--- config.mk ---
export PLATFORM = asap7
export DESIGN_NAME = seq_signed_multiplier
export DESIGN_NICKNAME = d
export VERILOG_FILES = /design/src/rtl/seq_signed_multiplier.sv
export SDC_FILE = /design/constraint.sdc
export NUM_CORES = 1
export LEC_CHECK = 0
export ABC_AREA = 1
export BUFFER_PORTS_ARGS = -buffer_cell BUFx2_ASAP7_75t_R
export CAP_MARGIN = 20
export CORE_ASPECT_RATIO = 1.25
export CORE_UTILIZATION = 45
export CORNER = BC
export CTS_BUF_LIST = BUFx8_ASAP7_75t_R
export DETAILED_ROUTE_END_ITERATION = 10
export MAX_ROUTING_LAYER = M5
export PLACE_DENSITY = 0.7
export SETUP_SLACK_MARGIN = 5.0
export SYNTH_ARGS = -nofsm -noshare
export SYNTH_HDL_FRONTEND = slang
export SYNTH_SLANG_ARGS = --single-unit
--- constraint.sdc ---
# times in ps, capacitances in fF
create_clock -name clk -period 254 [get_ports clk]
set_input_delay 50.8 -clock clk [delete_from_list [all_inputs] [get_ports clk]]
set_output_delay 50.8 -clock clk [all_outputs]
set_load 0.5 [all_outputs]
--- src/rtl/seq_signed_multiplier.sv ---
// Sequential radix-2 shift-add multiplier for two's complement operands.
// Reports unsigned magnitude plus separate sign and zero flags.
module seq_signed_multiplier #(
    parameter int WIDTH = 8
) (
    input  logic               clk,
    input  logic               rst,
    input  logic               load,
    input  logic [WIDTH-1:0]   MP,
    input  logic [WIDTH-1:0]   MC,
    output logic [2*WIDTH-1:0] product,
    output logic               sign,
    output logic               zero_flag,
    output logic               done,
    output logic               busy
);

    localparam int CW = (WIDTH > 1) ? $clog2(WIDTH) : 1;

    typedef enum logic [1:0] {
        IDLE,
        RUN,
        DONE
    } state_t;

    state_t state, state_nx;

    logic [WIDTH-1:0]   mp_r;
    logic [2*WIDTH-1:0] mc_r;
    logic [2*WIDTH-1:0] acc;
    logic [2*WIDTH-1:0] acc_nx;
    logic [CW-1:0]      cnt;
    logic               raw_sign;
    logic [WIDTH-1:0]   mp_mag;
    logic [WIDTH-1:0]   mc_mag;
    logic               last_step;
    logic               start;

    // Negating the most-negative value wraps to itself, which read as
    // unsigned is exactly its magnitude.
    assign mp_mag = MP[WIDTH-1] ? (~MP + WIDTH'(1)) : MP;
    assign mc_mag = MC[WIDTH-1] ? (~MC + WIDTH'(1)) : MC;

    assign acc_nx    = acc + (mp_r[0] ? mc_r : '0);
    assign last_step = (cnt == CW'(WIDTH - 1));
    assign start     = load && (state != RUN);
    assign busy      = (state == RUN);

    always_ff @(posedge clk or negedge rst) begin
        if (!rst) begin
            state <= IDLE;
        end else begin
            state <= state_nx;
        end
    end

    always_comb begin
        state_nx = state;
        unique case (state)
            IDLE: if (load) state_nx = RUN;
            RUN:  if (last_step) state_nx = DONE;
            DONE: if (load) state_nx = RUN;
            default: state_nx = IDLE;
        endcase
    end

    always_ff @(posedge clk or negedge rst) begin
        if (!rst) begin
            mp_r      <= '0;
            mc_r      <= '0;
            acc       <= '0;
            cnt       <= '0;
            raw_sign  <= 1'b0;
            product   <= '0;
            sign      <= 1'b0;
            zero_flag <= 1'b0;
            done      <= 1'b0;
        end else if (start) begin
            mp_r     <= mp_mag;
            mc_r     <= {{WIDTH{1'b0}}, mc_mag};
            acc      <= '0;
            cnt      <= '0;
            raw_sign <= MP[WIDTH-1] ^ MC[WIDTH-1];
            done     <= 1'b0;
        end else if (state == RUN) begin
            acc  <= acc_nx;
            mp_r <= mp_r >> 1;
            mc_r <= mc_r << 1;
            cnt  <= cnt + CW'(1);
            // Final step publishes the result; negative zero is suppressed.
            if (last_step) begin
                product   <= acc_nx;
                zero_flag <= (acc_nx == '0);
                sign      <= raw_sign && (acc_nx != '0);
                done      <= 1'b1;
            end
        end
    end

endmodule

; ---- Word-level counts from Yosys, hierarchy flattened
; Cells that the tools add are included.
[totals]
ff_bits = 65
latchBits = 0
ram_bits = 0
mem_bits_ro = 0
inputBits = 19
word_cells = 52
mem_count = 0
[op_classes]
n_addsub = 4
n_mul = 0
div = 0
magnitude_cmp = 0
n_eq_ne = 6
n_shift = 0
muxes = 17
bitwise = 4
n_reduce_logical = 11
[ops]
columns = cell, count
row1 = $mux W16, 5
row2 = $mux W8, 4
row3 = $add A16 B16 Y16, 1
row4 = $add A8 B1 Y8 const B, 2
row5 = $logic_not A16 Y1, 1
row6 = $not A8 Y8, 2
row7 = $reduce_bool A16 Y1, 1
row8 = $mux W3, 2
row9 = $ne A2 B1 Y1 const B, 3
row10 = $mux W2, 2
row11 = $pmux W2 S2, 1
row12 = $reduce_and A2 Y1, 2
row13 = $reduce_bool A2 Y1, 2
row14 = $add A3 B1 Y3 const B, 1
row15 = $eq A3 B3 Y1 const B, 1
row16 = $mux W1, 3
row17 = $reduce_and A3 Y1, 1
row18 = $eq A2 B1 Y1 const B, 1
row19 = $eq A2 B2 Y1 const B, 1
row20 = $logic_and A1 B1 Y1, 2
row21 = $logic_not A2 Y1, 1
row22 = $reduce_or A2 Y1, 1
row23 = $not A1 Y1, 1
row24 = $xor A1 B1 Y1, 1

; ---- Logic depth before layout (Yosys ltp)
; Gate-level depths: netlist (run 1).
[logic_depth]
ltp_word = 4
depth_mapped = 15

; ---- Least setup slack after synthesis (run 1)
; Ideal clock, no wire load.
[synth_timing]
kind = flip-flop to flip-flop
startpoint = register mp_r[0]
endpoint = register sign
setup_ps = 14.9
arrival_time_ps = 266.1
t_required_ps = 239.1
slack_ps = -27.0
path_stages_with_launch = 16
n_path_buf = 1
cell_sequence = DFFASRHQNx1 > BUFx6f > NOR3x1 > INVx1 > FAx1 > NAND2x1 > OAI21x1 > NAND3x1 > NAND2x1 > NAND2x1 > NAND2x2 > INVx2 > NOR2x1 > NAND2x1 > OAI21x1 > NAND2x2
[synth_via]
elab_chain_cells = 4
[synth_rtl]
columns = element, line
row1 = start: declaration, 28  ; logic [WIDTH-1:0] mp_r;
row2 = start signal: assignment, 79  ; mp_r <= mp_mag;
row3 = start signal: assignment, 87  ; mp_r <= mp_r >> 1;
row4 = $mux W16, 44  ; assign acc_nx = acc + (mp_r[0] ? mc_r : '0);
row5 = $add A16 B16 Y16, 44
row6 = $reduce_bool A16 Y1, 94  ; sign <= raw_sign && (acc_nx != '0);
row7 = $logic_and A1 B1 Y1, 94
row8 = end signal: assignment, 94
row9 = end: declaration, 12  ; output logic sign,
; No other way between the ends.
; A chain may end at the register's enable or synchronous reset.

; ---- Final worst setup path (run 1)
; Same ends and word-level chain as after synthesis.

==> results by group, run 1 <==
Power and ir drop
  • Flop pwr share: 0.266
  • Switching Share: 0.423
  • P_int: 1.46 mW
  • Clock network fraction of total power: 0.134
  • Comb pwr share: 0.600
  • PD cells: 29,600 mW/mm^2
  • Worst vdd ir: 0.0112 V
  • Sw Pwr: 1.07 mW
  • Leakage: 46.6 nW

Logic synthesis
  • Share of the yosys chip area belonging to registers: 0.356
  • Post-synthesis cell count: 540
  • XOR/XNOR Fraction of Synth Area: 0.0724
  • Yosys warnings: 1
  • Largest family of logic cells by synthesized area: simple AND/OR/NAND/NOR gates
  • Post-synthesis sequential element count: 65
  • Mean post-synth cell area: 0.128 sq um
  • Synth area leader: DFFASRHQNx1
  • Synth top area share: 0.356
  • Post-Syn Area: 69.3 sq um
  • Post-synthesis adder-cell area fraction: 0.00484
  • Post-synthesis simple-gate area fraction: 0.242
  • Synth unique cells: 36
  • Complex-gate fraction of the synthesized area: 0.221
  • Synth top area cells: DFFASRHQNx1 36%, NOR2x1 8.0%, INVx1 7.3%

Placed design
  • Placed Cells: 785
  • GP Congestion: 0.668
  • Post-DP HPWL: 1080 um
  • Buffers on Ports: 38
  • Post-Place Cell Area: 82.0 sq um

Global routing
  • Overall Global Routing Usage: 0.109
  • Largest net degree at the start of global routing: 40
  • Global-route wire length before repair: 2200 um
  • Vias in the first global route: 4,749
  • Total gr overflow: 0

Timing
  • Slew Viols, Final: 0
  • Slew @ Worst Pin: 138 ps
  • Setup violators final: 9
  • Setup tns final: -65.7 ps
  • RSZ-0062 raised after global routing: true
  • Hold Vio Cnt, Final: 0
  • Max frequency: 3650 MHz
  • Hold Worst Slack: 23.1 ps
  • Setup ws final: -20.0 ps
  • Tcrit/Tclk final: 1.08
  • Max_slew headroom: 0.568
  • Clock skew: 2.32 ps
  • Min cycle time layout: 274 ps

Worst setup path
  • R2r startpoint: mp_r[0]
  • CP Max Fanout: 6
  • CP max stage delay: 49 ps
  • CP Launch Type: register
  • CP bufs+invs: 3
  • CP delay by family, top: simple AND/OR/NAND/NOR gates
  • CP dominant cell by count: NAND2x2
  • R2r setup slk: -20 ps
  • Worst Setup End Kind: register
  • Crit-path cells: BUFx6f, BUFx12f, NOR2x2, XOR2x2, NAND2x2, NOR2x2, NAND2x2, INVx2, NAND2x2, NAND3x1, NAND2x1, NOR2x1, NAND3x1, OAI21x1, NAND2x2
  • Crit-path slowest cell: DFFASRHQNx1
  • Worst reg-to-reg path cell count: 15
  • Req. time, crit path: 280 ps
  • CP Data Arrival Time: 300 ps
  • Setup CP Type: register to register
  • Terminus of the critical flop-to-flop path: sign

Flow run
  • MaxCap Viol Count: 0

Routing
  • # DRC: 0
  • Drt pass-1 iters: 4
  • Antenna Nets Post-Route: 0
  • Detailed-route via count: 4,929
  • DRT iter0 DRCs: 142
  • Routed length per instance: 1.64 um
  • Final wirelength: 1330 um
  • Drt via density: 6.12

Clock network
  • Later-pin clock latency in the skew report: 40 ps
  • Deepest clock path buffer count: 2
  • Clock Pin Slew Worst Setup and Hold Paths: 12 ps
  • # clock sinks: 65
  • CTS root buffer: BUFx8
  • CTS tree: done
  • CTS Buf Count: 9
  • H-tree depth: 3

Floorplan
  • Number of I/O pins: 39
  • Die Wd: 13.1 um
  • Die Ht: 15.9 um
  • Initial core utilization: 0.454
  • Std-Cell Core Area: 152 sq um
  • Row Count: 51
  • DIE AREA: 208 sq um

Layout
  • Final net count: 720
  • Fill count: 815
  • Design Area, Final: 85.4 sq um
  • Area Growth Syn to Fin: 23.3%
  • Finished Layout Cells: 806
  • Share of layout cells above drive strength 1: 0.295
  • Ant diodes: 0

Status
  • Status: complete, but fails checks
  • Failing checks: setup timing

Worst hold path
  • Min-Delay Path Class: input port to async pin
worst register-to-register path, stage delays in order (launching register included):
cell         delay (ps)
DFFASRHQNx1          49
BUFx6f               21
BUFx12f              17
NOR2x2                9
XOR2x2               27
NAND2x2              17
NOR2x2               15
NAND2x2              14
INVx2                 8
NAND2x2              12
NAND3x1              10
NAND2x1              14
NOR2x1               12
NAND3x1              16
OAI21x1              12
NAND2x2               9
cell usage after synthesis (all sizes together):
library cell	count
INV	123
NOR2	78
DFFASRHQN	65
NAND2	49
AO21	30
OAI21	28
AO32	27
AOI21	26
XOR2	26
BUF	18
AO221	13
NAND3	13
AND3	11
OA21	9
AND2	7
XNOR2	5
NOR3	2
OR3	2
AND4	1
AO22	1
AOI22	1
FA	1
MAJ	1
OAI22	1
OR2	1
TIEHI	1
logic make-up (layout without fill, tap and decap cells):
logic type,Yosys count,in the layout
and+or+nand+nor,164,164
buffers and inverters,141,241
AOI/OAI and AO/OA,136,136
DFF,65,65
xor gates and xnor gates,31,31
adders and majority gates,2,2
other,1,65
power groups by stage:
| stage | Clock (mW) | Combinational, mW | Sequential, mW |
|---|---|---|---|
| 5_1_grt | 0.355 | 1.58 | 0.683 |
| 3_5_place_dp | 0 | 1.47 | 0.678 |
| 6_report | 0.340 | 1.52 | 0.673 |
| 3_3_place_gp | 0 | 1.46 | 0.676 |
| 2_1_floorplan | 0 | 1.13 | 0.672 |
| 4_1_cts | 0.343 | 1.51 | 0.674 |
per-stage QoR:
stage,util,setup slack (ps),total power [mW]
global route,0.560,-27.7,2.62
global placement,0.538,-18.2,2.13
detailed placement,0.538,-20.1,2.15
floorplan,-,-14.9,1.80
finish,0.560,-20.0,2.53
CTS,0.559,-16.2,2.53
state kept, by name, indices dropped and copies added, names as in the netlist:
signal / flops
acc: 16
raw_sign: 1
zero_flag: 1
cnt: 3
state: 2
mc_r: 16
product: 16
sign: 1
done: 1
mp_r: 8
metal layers:
layer  wire [um]  vias up  track usage
M1             -     1978            -
M2           483     2700        0.189
M3           707      234        0.183
M4           118       17       0.0174
M5            16        0       0.0150
M6             0        0            -
M7             0        -            -
layout make-up:
cell class,count,area (sq um),area share
Multi-Input combinational cell,333,38.1,0.446
Clock inverter,4,0.233,0.00273
Tie cell,65,2.84,0.0333
Clock buffer,11,1.92,0.0225
Timing Repair Buffer,103,9.10,0.107
Sequential cell,65,24.6,0.288
Tap cell,102,2.97,0.0348
Inverter,123,5.60,0.0655
worst max path at each step:
stage,from,endpoint,slack [ps],cells past startpoint
after detailed placement,mp_r[0],sign,-20,15
final,mp_r[0],sign,-20,15
after global routing,mp_r[0],sign,-28,15
after CTS,mp_r[0],sign,-16,15
after floorplan,mp_r[0],sign,-15,15
after global placement,mp_r[0],sign,-18,15
repair_timing:
action,4_1_cts,5_1_grt
hold buffers,0,0
resized for setup,13,3
cloned,1,0
setup endpoints to repair,14,16
setup buffers,3,2
pin swaps,21,6
cell usage in the layout, fill, tap and decap left out, types with 13 or more instances in the layout:
cell type and n:
TIEHIx1 65, AOI21x1 26, NOR2x1 60, AO32x1 27, NAND2x1 35, BUFx2 38, NAND2x2 14, DFFASRHQNx1 65
XOR2x2 25, OAI21x1 28, NAND3x1 13, AO21x1 30, BUFx3 55, INVx1 112, AO221x1 13, NOR2x2 18
(Power assumes the default switching activity.)
==> run 2: changes to the inputs <==
--- a/config.mk
+++ b/config.mk
@@ -13,9 +13,11 @@
 export CORNER = BC
 export CTS_BUF_LIST = BUFx8_ASAP7_75t_R
 export DETAILED_ROUTE_END_ITERATION = 10
+export HOLD_SLACK_MARGIN = 2.0
 export MAX_ROUTING_LAYER = M5
 export PLACE_DENSITY = 0.7
 export SETUP_SLACK_MARGIN = 5.0
+export SKIP_CTS_REPAIR_TIMING = 1
 export SYNTH_ARGS = -nofsm -noshare
 export SYNTH_HDL_FRONTEND = slang
 export SYNTH_SLANG_ARGS = --single-unit
==> run 2 against run 1 <==
Effect of this change: the flow still finishes with violations (setup timing); die area stayed put; clock power about the same; total power grew 1.3%; final cell count up 0.37%; worst setup slack lost 0.11 ps; maximum frequency hardly changed; highest routed layer unchanged; clock skew decreased by 0.11 ps; register-to-register slack hardly changed; non-clock buffer count rose by 3; via count is 0.22% higher; final area up 0.61%.
==> results by group, run 2 (synthesis gave the netlist of run 1 again) <==
Global routing
  • Vias in the first global route: 4,724 (was 4,749)
  • Overall Global Routing Usage: 0.108 (was 0.109)
  • Total gr overflow: 0 (unchanged)
  • Global-route wire length before repair: 2180 um (was 2200 um)
  • Largest net degree at the start of global routing: 40 (unchanged)

Routing
  • Drt pass-1 iters: 3 (was 4)
  • DRT iter0 DRCs: 160 (was 142)
  • Final wirelength: 1340 um (was 1330 um)
  • Detailed-route via count: 4,940 (was 4,929)
  • Routed length per instance: 1.65 um (was 1.64 um)
  • Antenna Nets Post-Route: 0 (unchanged)
  • # DRC: 0 (unchanged)
  • Drt via density: 6.11 (was 6.12)

Floorplan
  • Die Ht: 15.9 um (unchanged)
  • DIE AREA: 208 sq um (unchanged)
  • Row Count: 51 (unchanged)
  • Std-Cell Core Area: 152 sq um (unchanged)
  • Initial core utilization: 0.454 (unchanged)
  • Number of I/O pins: 39 (unchanged)
  • Die Wd: 13.1 um (unchanged)

Timing
  • Setup violators final: 9 (unchanged)
  • Hold Worst Slack: 22.7 ps (was 23.1 ps)
  • Clock skew: 2.21 ps (was 2.32 ps)
  • Tcrit/Tclk final: 1.08 (about the same)
  • Max_slew headroom: 0.583 (was 0.568)
  • Slew Viols, Final: 0 (unchanged)
  • Hold Vio Cnt, Final: 0 (unchanged)
  • Setup ws final: -20.1 ps (was -20.0 ps)
  • Slew @ Worst Pin: 133 ps (was 138 ps)
  • Setup tns final: -68.5 ps (was -65.7 ps)
  • RSZ-0062 raised after global routing: true (unchanged)
  • Max frequency: 3650 MHz (about the same)
  • Min cycle time layout: 274 ps (about the same)

Placed design
  • Pre-CTS WS: -20.1 ps (unchanged)
  • GP Congestion: 0.668 (unchanged)
  • Post-DP HPWL: 1080 um (unchanged)
  • Buffers on Ports: 38 (unchanged)

Clock network
  • Later-pin clock latency in the skew report: 40 ps (about the same)
  • Clock Pin Slew Worst Setup and Hold Paths: 12 ps (about the same)
  • CTS Buf Count: 9 (unchanged)
  • H-tree depth: 3 (unchanged)
  • CTS tree: done (unchanged)
  • # clock sinks: 65 (unchanged)
  • Deepest clock path buffer count: 2 (unchanged)
  • CTS root buffer: BUFx8 (unchanged)

Layout
  • Area Growth Syn to Fin: 24.1% (was 23.3%)
  • Final net count: 723 (was 720)
  • Most common cell after layout, fill and taps aside: INVx1 (unchanged)
  • Fill count: 811 (was 815)
  • Ant diodes: 0 (unchanged)
  • Top Registers: acc x16, mc_r x16, product x16 (unchanged)
  • Most frequent cells in the layout: 112 x INVx1, 65 x DFFASRHQNx1, 65 x TIEHIx1 (unchanged)
  • Fin util: 0.564 (was 0.560)
  • Share of layout cells above drive strength 1: 0.301 (was 0.295)

Worst setup path
  • Worst Setup End Kind: register (unchanged)
  • CP Launch Type: register (unchanged)
  • CP Data Arrival Time: 300 ps (about the same)
  • CP Max Fanout: 6 (unchanged)
  • Setup CP Type: register to register (unchanged)
  • Req. time, crit path: 280 ps (about the same)

Power and ir drop
  • Leakage: 47.1 nW (was 46.6 nW)
  • Worst vdd ir: 0.0113 V (was 0.0112 V)
  • PD cells: 29,800 mW/mm^2 (was 29,600 mW/mm^2)

Flow run
  • MaxCap Viol Count: 0 (unchanged)

Status
  • Status: complete, but fails checks (unchanged)
  • Failing checks: setup timing (unchanged)

Worst hold path
  • Min-Delay Path Class: input port to async pin (unchanged)
[run 2: layer usage]
metal  share of wire  global-route usage  routed length (um)
M4             0.082              0.0174                 109
M2              0.37               0.188                 490
M6                 0                   -                   0
M7                 0                   -                   0
M3              0.54               0.178                 715
M5             0.014              0.0166                  19
[run 2: final timing paths]
kind	startpoint	slack, ps	cells after the start	end
setup / recovery	mp_r[0]	-20	15	sign
hold / removal	rst	23	1	product[13]
setup reg to reg	mp_r[0]	-20	15	sign
hold reg to reg	mp_r[7]	47	2	mp_r[7]
max in group asynchronous	rst	169	2	acc[6]
min in group clk	MC[0]	29	2	mc_r[0]
[run 2: power by group]
| group | internal, mW | total, mW | leakage [nW] | switching [mW] |
|---|---|---|---|---|
| clock network | 0.200 | 0.341 | 1.80 | 0.141 |
| registers | 0.555 | 0.674 | 7.02 | 0.119 |
| logic | 0.731 | 1.55 | 38.3 | 0.815 |
[run 2: metrics by stage]
| step | cells | cell area [sq um] | total power [mW] |
|---|---|---|---|
| 2_1_floorplan | 604 | 72.2 | 1.80 |
| 3_3_place_gp | 785 | 82.0 | 2.13 |
| 3_5_place_dp | 785 | 82.0 | 2.15 |
| 4_1_cts | 800 | 84.2 | 2.49 |
| 5_1_grt | 809 | 85.9 | 2.66 |
| 6_report | 809 | 85.9 | 2.56 |
[run 2: worst max-delay path, stage by stage, from the launching register on]
cell and delay [ps]:
DFFASRHQNx1 50, BUFx6f 21, BUFx12f 16, NOR2x2 8, XOR2x2 25, NAND2x2 16, NOR2x2 15, NAND2x2 13
INVx2 8, NAND2x2 11, NAND3x1 9, NAND2x1 15, NOR2x1 13, NAND3x1 14, OAI21x1 12, NAND2x2 9
[run 2: layout make-up]
type	instances	area [sq um]	area share
Multi-Input combinational cell	333	38.3	0.445
Sequential cell	65	24.6	0.287
Timing Repair Buffer	106	9.48	0.110
Inverter	123	5.60	0.0651
Tap cell	102	2.97	0.0346
Tie cell	65	2.84	0.0331
Clock buffer	11	1.92	0.0224
Clock inverter	4	0.233	0.00271
==> run 3: changes to the inputs <==
--- a/config.mk
+++ b/config.mk
@@ -15,7 +15,7 @@
 export DETAILED_ROUTE_END_ITERATION = 10
 export HOLD_SLACK_MARGIN = 2.0
 export MAX_ROUTING_LAYER = M5
-export PLACE_DENSITY = 0.7
+export PLACE_DENSITY = 0.63
 export SETUP_SLACK_MARGIN = 5.0
 export SKIP_CTS_REPAIR_TIMING = 1
 export SYNTH_ARGS = -nofsm -noshare
==> run 3 against run 2 <==
Effect of this change: the flow still finishes with violations (setup timing); non-clock buffer count fell by 8; via count shrank 2.8%; maximum frequency grew 0.44%; flip-flop and latch count unchanged; worst setup slack better by 1.2 ps; utilization fell by 0.89 points; clock-buffer cell count stayed put; highest routed layer unchanged.
==> results by group, run 3 (synthesis gave the netlist of run 1 again) <==
Power and ir drop
  • Leakage: 45.7 nW (was 47.1 nW)
  • Switching Share: 0.422 (was 0.420)
  • Worst vdd ir: 0.0116 V (was 0.0113 V)
  • Flop pwr share: 0.266 (was 0.263)
  • Clock network fraction of total power: 0.136 (was 0.133)
  • PD cells: 29,700 mW/mm^2 (was 29,800 mW/mm^2)
  • Sw Pwr: 1.06 mW (was 1.07 mW)
  • P_int: 1.45 mW (was 1.49 mW)
  • Comb pwr share: 0.598 (was 0.604)
  • Design Power: 2.51 mW (was 2.56 mW)

Clock network
  • # clock sinks: 65 (unchanged)
  • Clock Pin Slew Worst Setup and Hold Paths: 11 ps (was 12 ps)
  • CTS Buf Count: 9 (unchanged)
  • Later-pin clock latency in the skew report: 41 ps (was 40 ps)
  • CTS root buffer: BUFx8 (unchanged)
  • H-tree depth: 3 (unchanged)
  • CTS tree: done (unchanged)
  • Deepest clock path buffer count: 2 (unchanged)

Worst setup path
  • Worst Setup End Kind: register (unchanged)
  • Req. time, crit path: 280 ps (about the same)
  • CP Data Arrival Time: 299 ps (was 300 ps)
  • R2r startpoint: mp_r[0] (unchanged)
  • Crit-path slowest cell: DFFASRHQNx1 (unchanged)
  • Setup CP Type: register to register (unchanged)
  • CP bufs+invs: 3 (unchanged)
  • Crit. Startpoint: mp_r[0] (unchanged)
  • CP delay by family, top: simple AND/OR/NAND/NOR gates (unchanged)
  • CP Launch Type: register (unchanged)
  • Crit-path cells: BUFx6f, NOR3x2, INVx2, FAx1, BUFx3, NAND3x1, AOI21x1, XOR2x2, NAND3x1, NOR2x1, NAND3x1, OAI21x1, NAND2x2 (was BUFx6f, BUFx12f, NOR2x2, XOR2x2, NAND2x2, NOR2x2, NAND2x2, INVx2, NAND2x2, NAND3x1, NAND2x1, NOR2x1, NAND3x1, OAI21x1, NAND2x2)
  • CP Max Fanout: 9 (was 6)
  • CP dominant cell by count: NAND3x1 (was NAND2x2)
  • CP max stage delay: 42 ps (was 50 ps)

Timing
  • Max frequency: 3660 MHz (was 3650 MHz)
  • Clock skew: 2.75 ps (was 2.21 ps)
  • Hold Vio Cnt, Final: 0 (unchanged)
  • Setup ws final: -18.9 ps (was -20.1 ps)
  • Max_slew headroom: 0.602 (was 0.583)
  • Hold Worst Slack: 24.8 ps (was 22.7 ps)
  • Setup violators final: 7 (was 9)
  • Slew Viols, Final: 0 (unchanged)
  • Tcrit/Tclk final: 1.07 (was 1.08)
  • RSZ-0062 raised after global routing: true (unchanged)
  • Slew @ Worst Pin: 127 ps (was 133 ps)
  • Min cycle time layout: 273 ps (was 274 ps)

Global routing
  • Global-route wire length before repair: 2170 um (was 2180 um)
  • Largest net degree at the start of global routing: 36 (was 40)
  • Vias in the first global route: 4,618 (was 4,724)
  • Total gr overflow: 0 (unchanged)
  • Overall Global Routing Usage: 0.107 (was 0.108)

Flow run
  • MaxCap Viol Count: 0 (unchanged)

Routing
  • # DRC: 0 (unchanged)
  • Top Metal Used: M5 (unchanged)
  • Final wirelength: 1310 um (was 1340 um)
  • Detailed-route via count: 4,801 (was 4,940)
  • Drt via density: 6.00 (was 6.11)
  • Drt pass-1 iters: 3 (unchanged)
  • DR WL M4: 79 um (was 109 um)
  • DRT iter0 DRCs: 101 (was 160)
  • Antenna Nets Post-Route: 0 (unchanged)
  • Routed length per instance: 1.64 um (was 1.65 um)
  • Routed length on M2: 512 um (was 490 um)
  • Wire length on M3: 700 um (was 715 um)

Layout
  • Fin util: 0.555 (was 0.564)
  • Register Area: 24.6 sq um (unchanged)
  • Footprint of the multi-input gates: 37.9 sq um (was 38.3 sq um)
  • Area Growth Syn to Fin: 22.1% (was 24.1%)
  • Design Area, Final: 84.6 sq um (was 85.9 sq um)
  • Top Registers: acc x16, mc_r x16, product x16 (unchanged)
  • Most frequent cells in the layout: 112 x INVx1, 65 x DFFASRHQNx1, 65 x TIEHIx1 (unchanged)
  • Fill count: 828 (was 811)
  • Final net count: 715 (was 723)
  • Ant diodes: 0 (unchanged)
  • Most common cell after layout, fill and taps aside: INVx1 (unchanged)
  • Share of layout cells above drive strength 1: 0.285 (was 0.301)

Floorplan
  • Row Count: 51 (unchanged)
  • Number of I/O pins: 39 (unchanged)
  • DIE AREA: 208 sq um (unchanged)
  • Die Wd: 13.1 um (unchanged)
  • Initial core utilization: 0.454 (unchanged)
  • Die Ht: 15.9 um (unchanged)
  • Std-Cell Core Area: 152 sq um (unchanged)

Worst hold path
  • Min-Delay Path Class: input port to async pin (unchanged)

Placed design
  • Post-DP HPWL: 1070 um (was 1080 um)
  • GP Congestion: 0.606 (was 0.668)
  • Buffers on Ports: 38 (unchanged)
  • Post-Place Cell Area: 81.3 sq um (was 82.0 sq um)

Status
  • Failing checks: setup timing (unchanged)
  • Status: complete, but fails checks (unchanged)
run 3: cell types whose count changed in the layout (fill, tap and decap cells not counted), moves of 2 or more:
cell / change
BUFx3: -5
NOR2x1: +4
NOR2x2: -4
BUFx6f: -2
INVx2: -2
run 3: routing by layer:
layer | GRT usage | vias to the layer above
M1 | - | 1966
M2 | 0.187 | 2632
M3 | 0.176 | 185
M4 | 0.0178 | 18
M5 | 0.0186 | 0
M6 | - | 0
M7 | - | -
run 3: worst paths after layout:
| check | endpoint | slack, ps | cells past startpoint |
|---|---|---|---|
| max in group asynchronous | product[0] | 160 | 2 |
| max | sign | -19 | 13 |
| min reg2reg | mp_r[7] | 47 | 2 |
| min | acc[14] | 25 | 1 |
| min in group clk | mc_r[0] | 29 | 2 |
| max reg2reg | sign | -19 | 13 |
run 3: power by group through the flow:
stage                     Combinational [mW]  Clock (mW)  Sequential (mW)
after floorplan                         1.13           0            0.672
after global placement                  1.44           0            0.677
after detailed placement                1.46           0            0.678
after CTS                               1.46       0.346            0.671
after global routing                    1.58       0.358            0.680
final                                   1.50       0.341            0.670
run 3: layout make-up:
| cell class | count | area share |
|---|---|---|
| clock inverters | 3 | 0.00241 |
| inverters | 123 | 0.0660 |
| tie cells | 65 | 0.0336 |
| clock buffers | 11 | 0.0228 |
| flip-flops and latches | 65 | 0.291 |
| well taps | 102 | 0.0352 |
| multi-input cells | 333 | 0.448 |
| repair buffers | 98 | 0.100 |
run 3: metrics by stage:
stage	worst slack, ps	instances	setup TNS [ps]
after floorplan	-14.9	604	-27.8
final	-18.9	800	-41.1
after CTS	-21.0	793	-75.6
after global placement	-12.3	779	-29.7
after global routing	-24.7	800	-118
after detailed placement	-16.5	779	-47.1
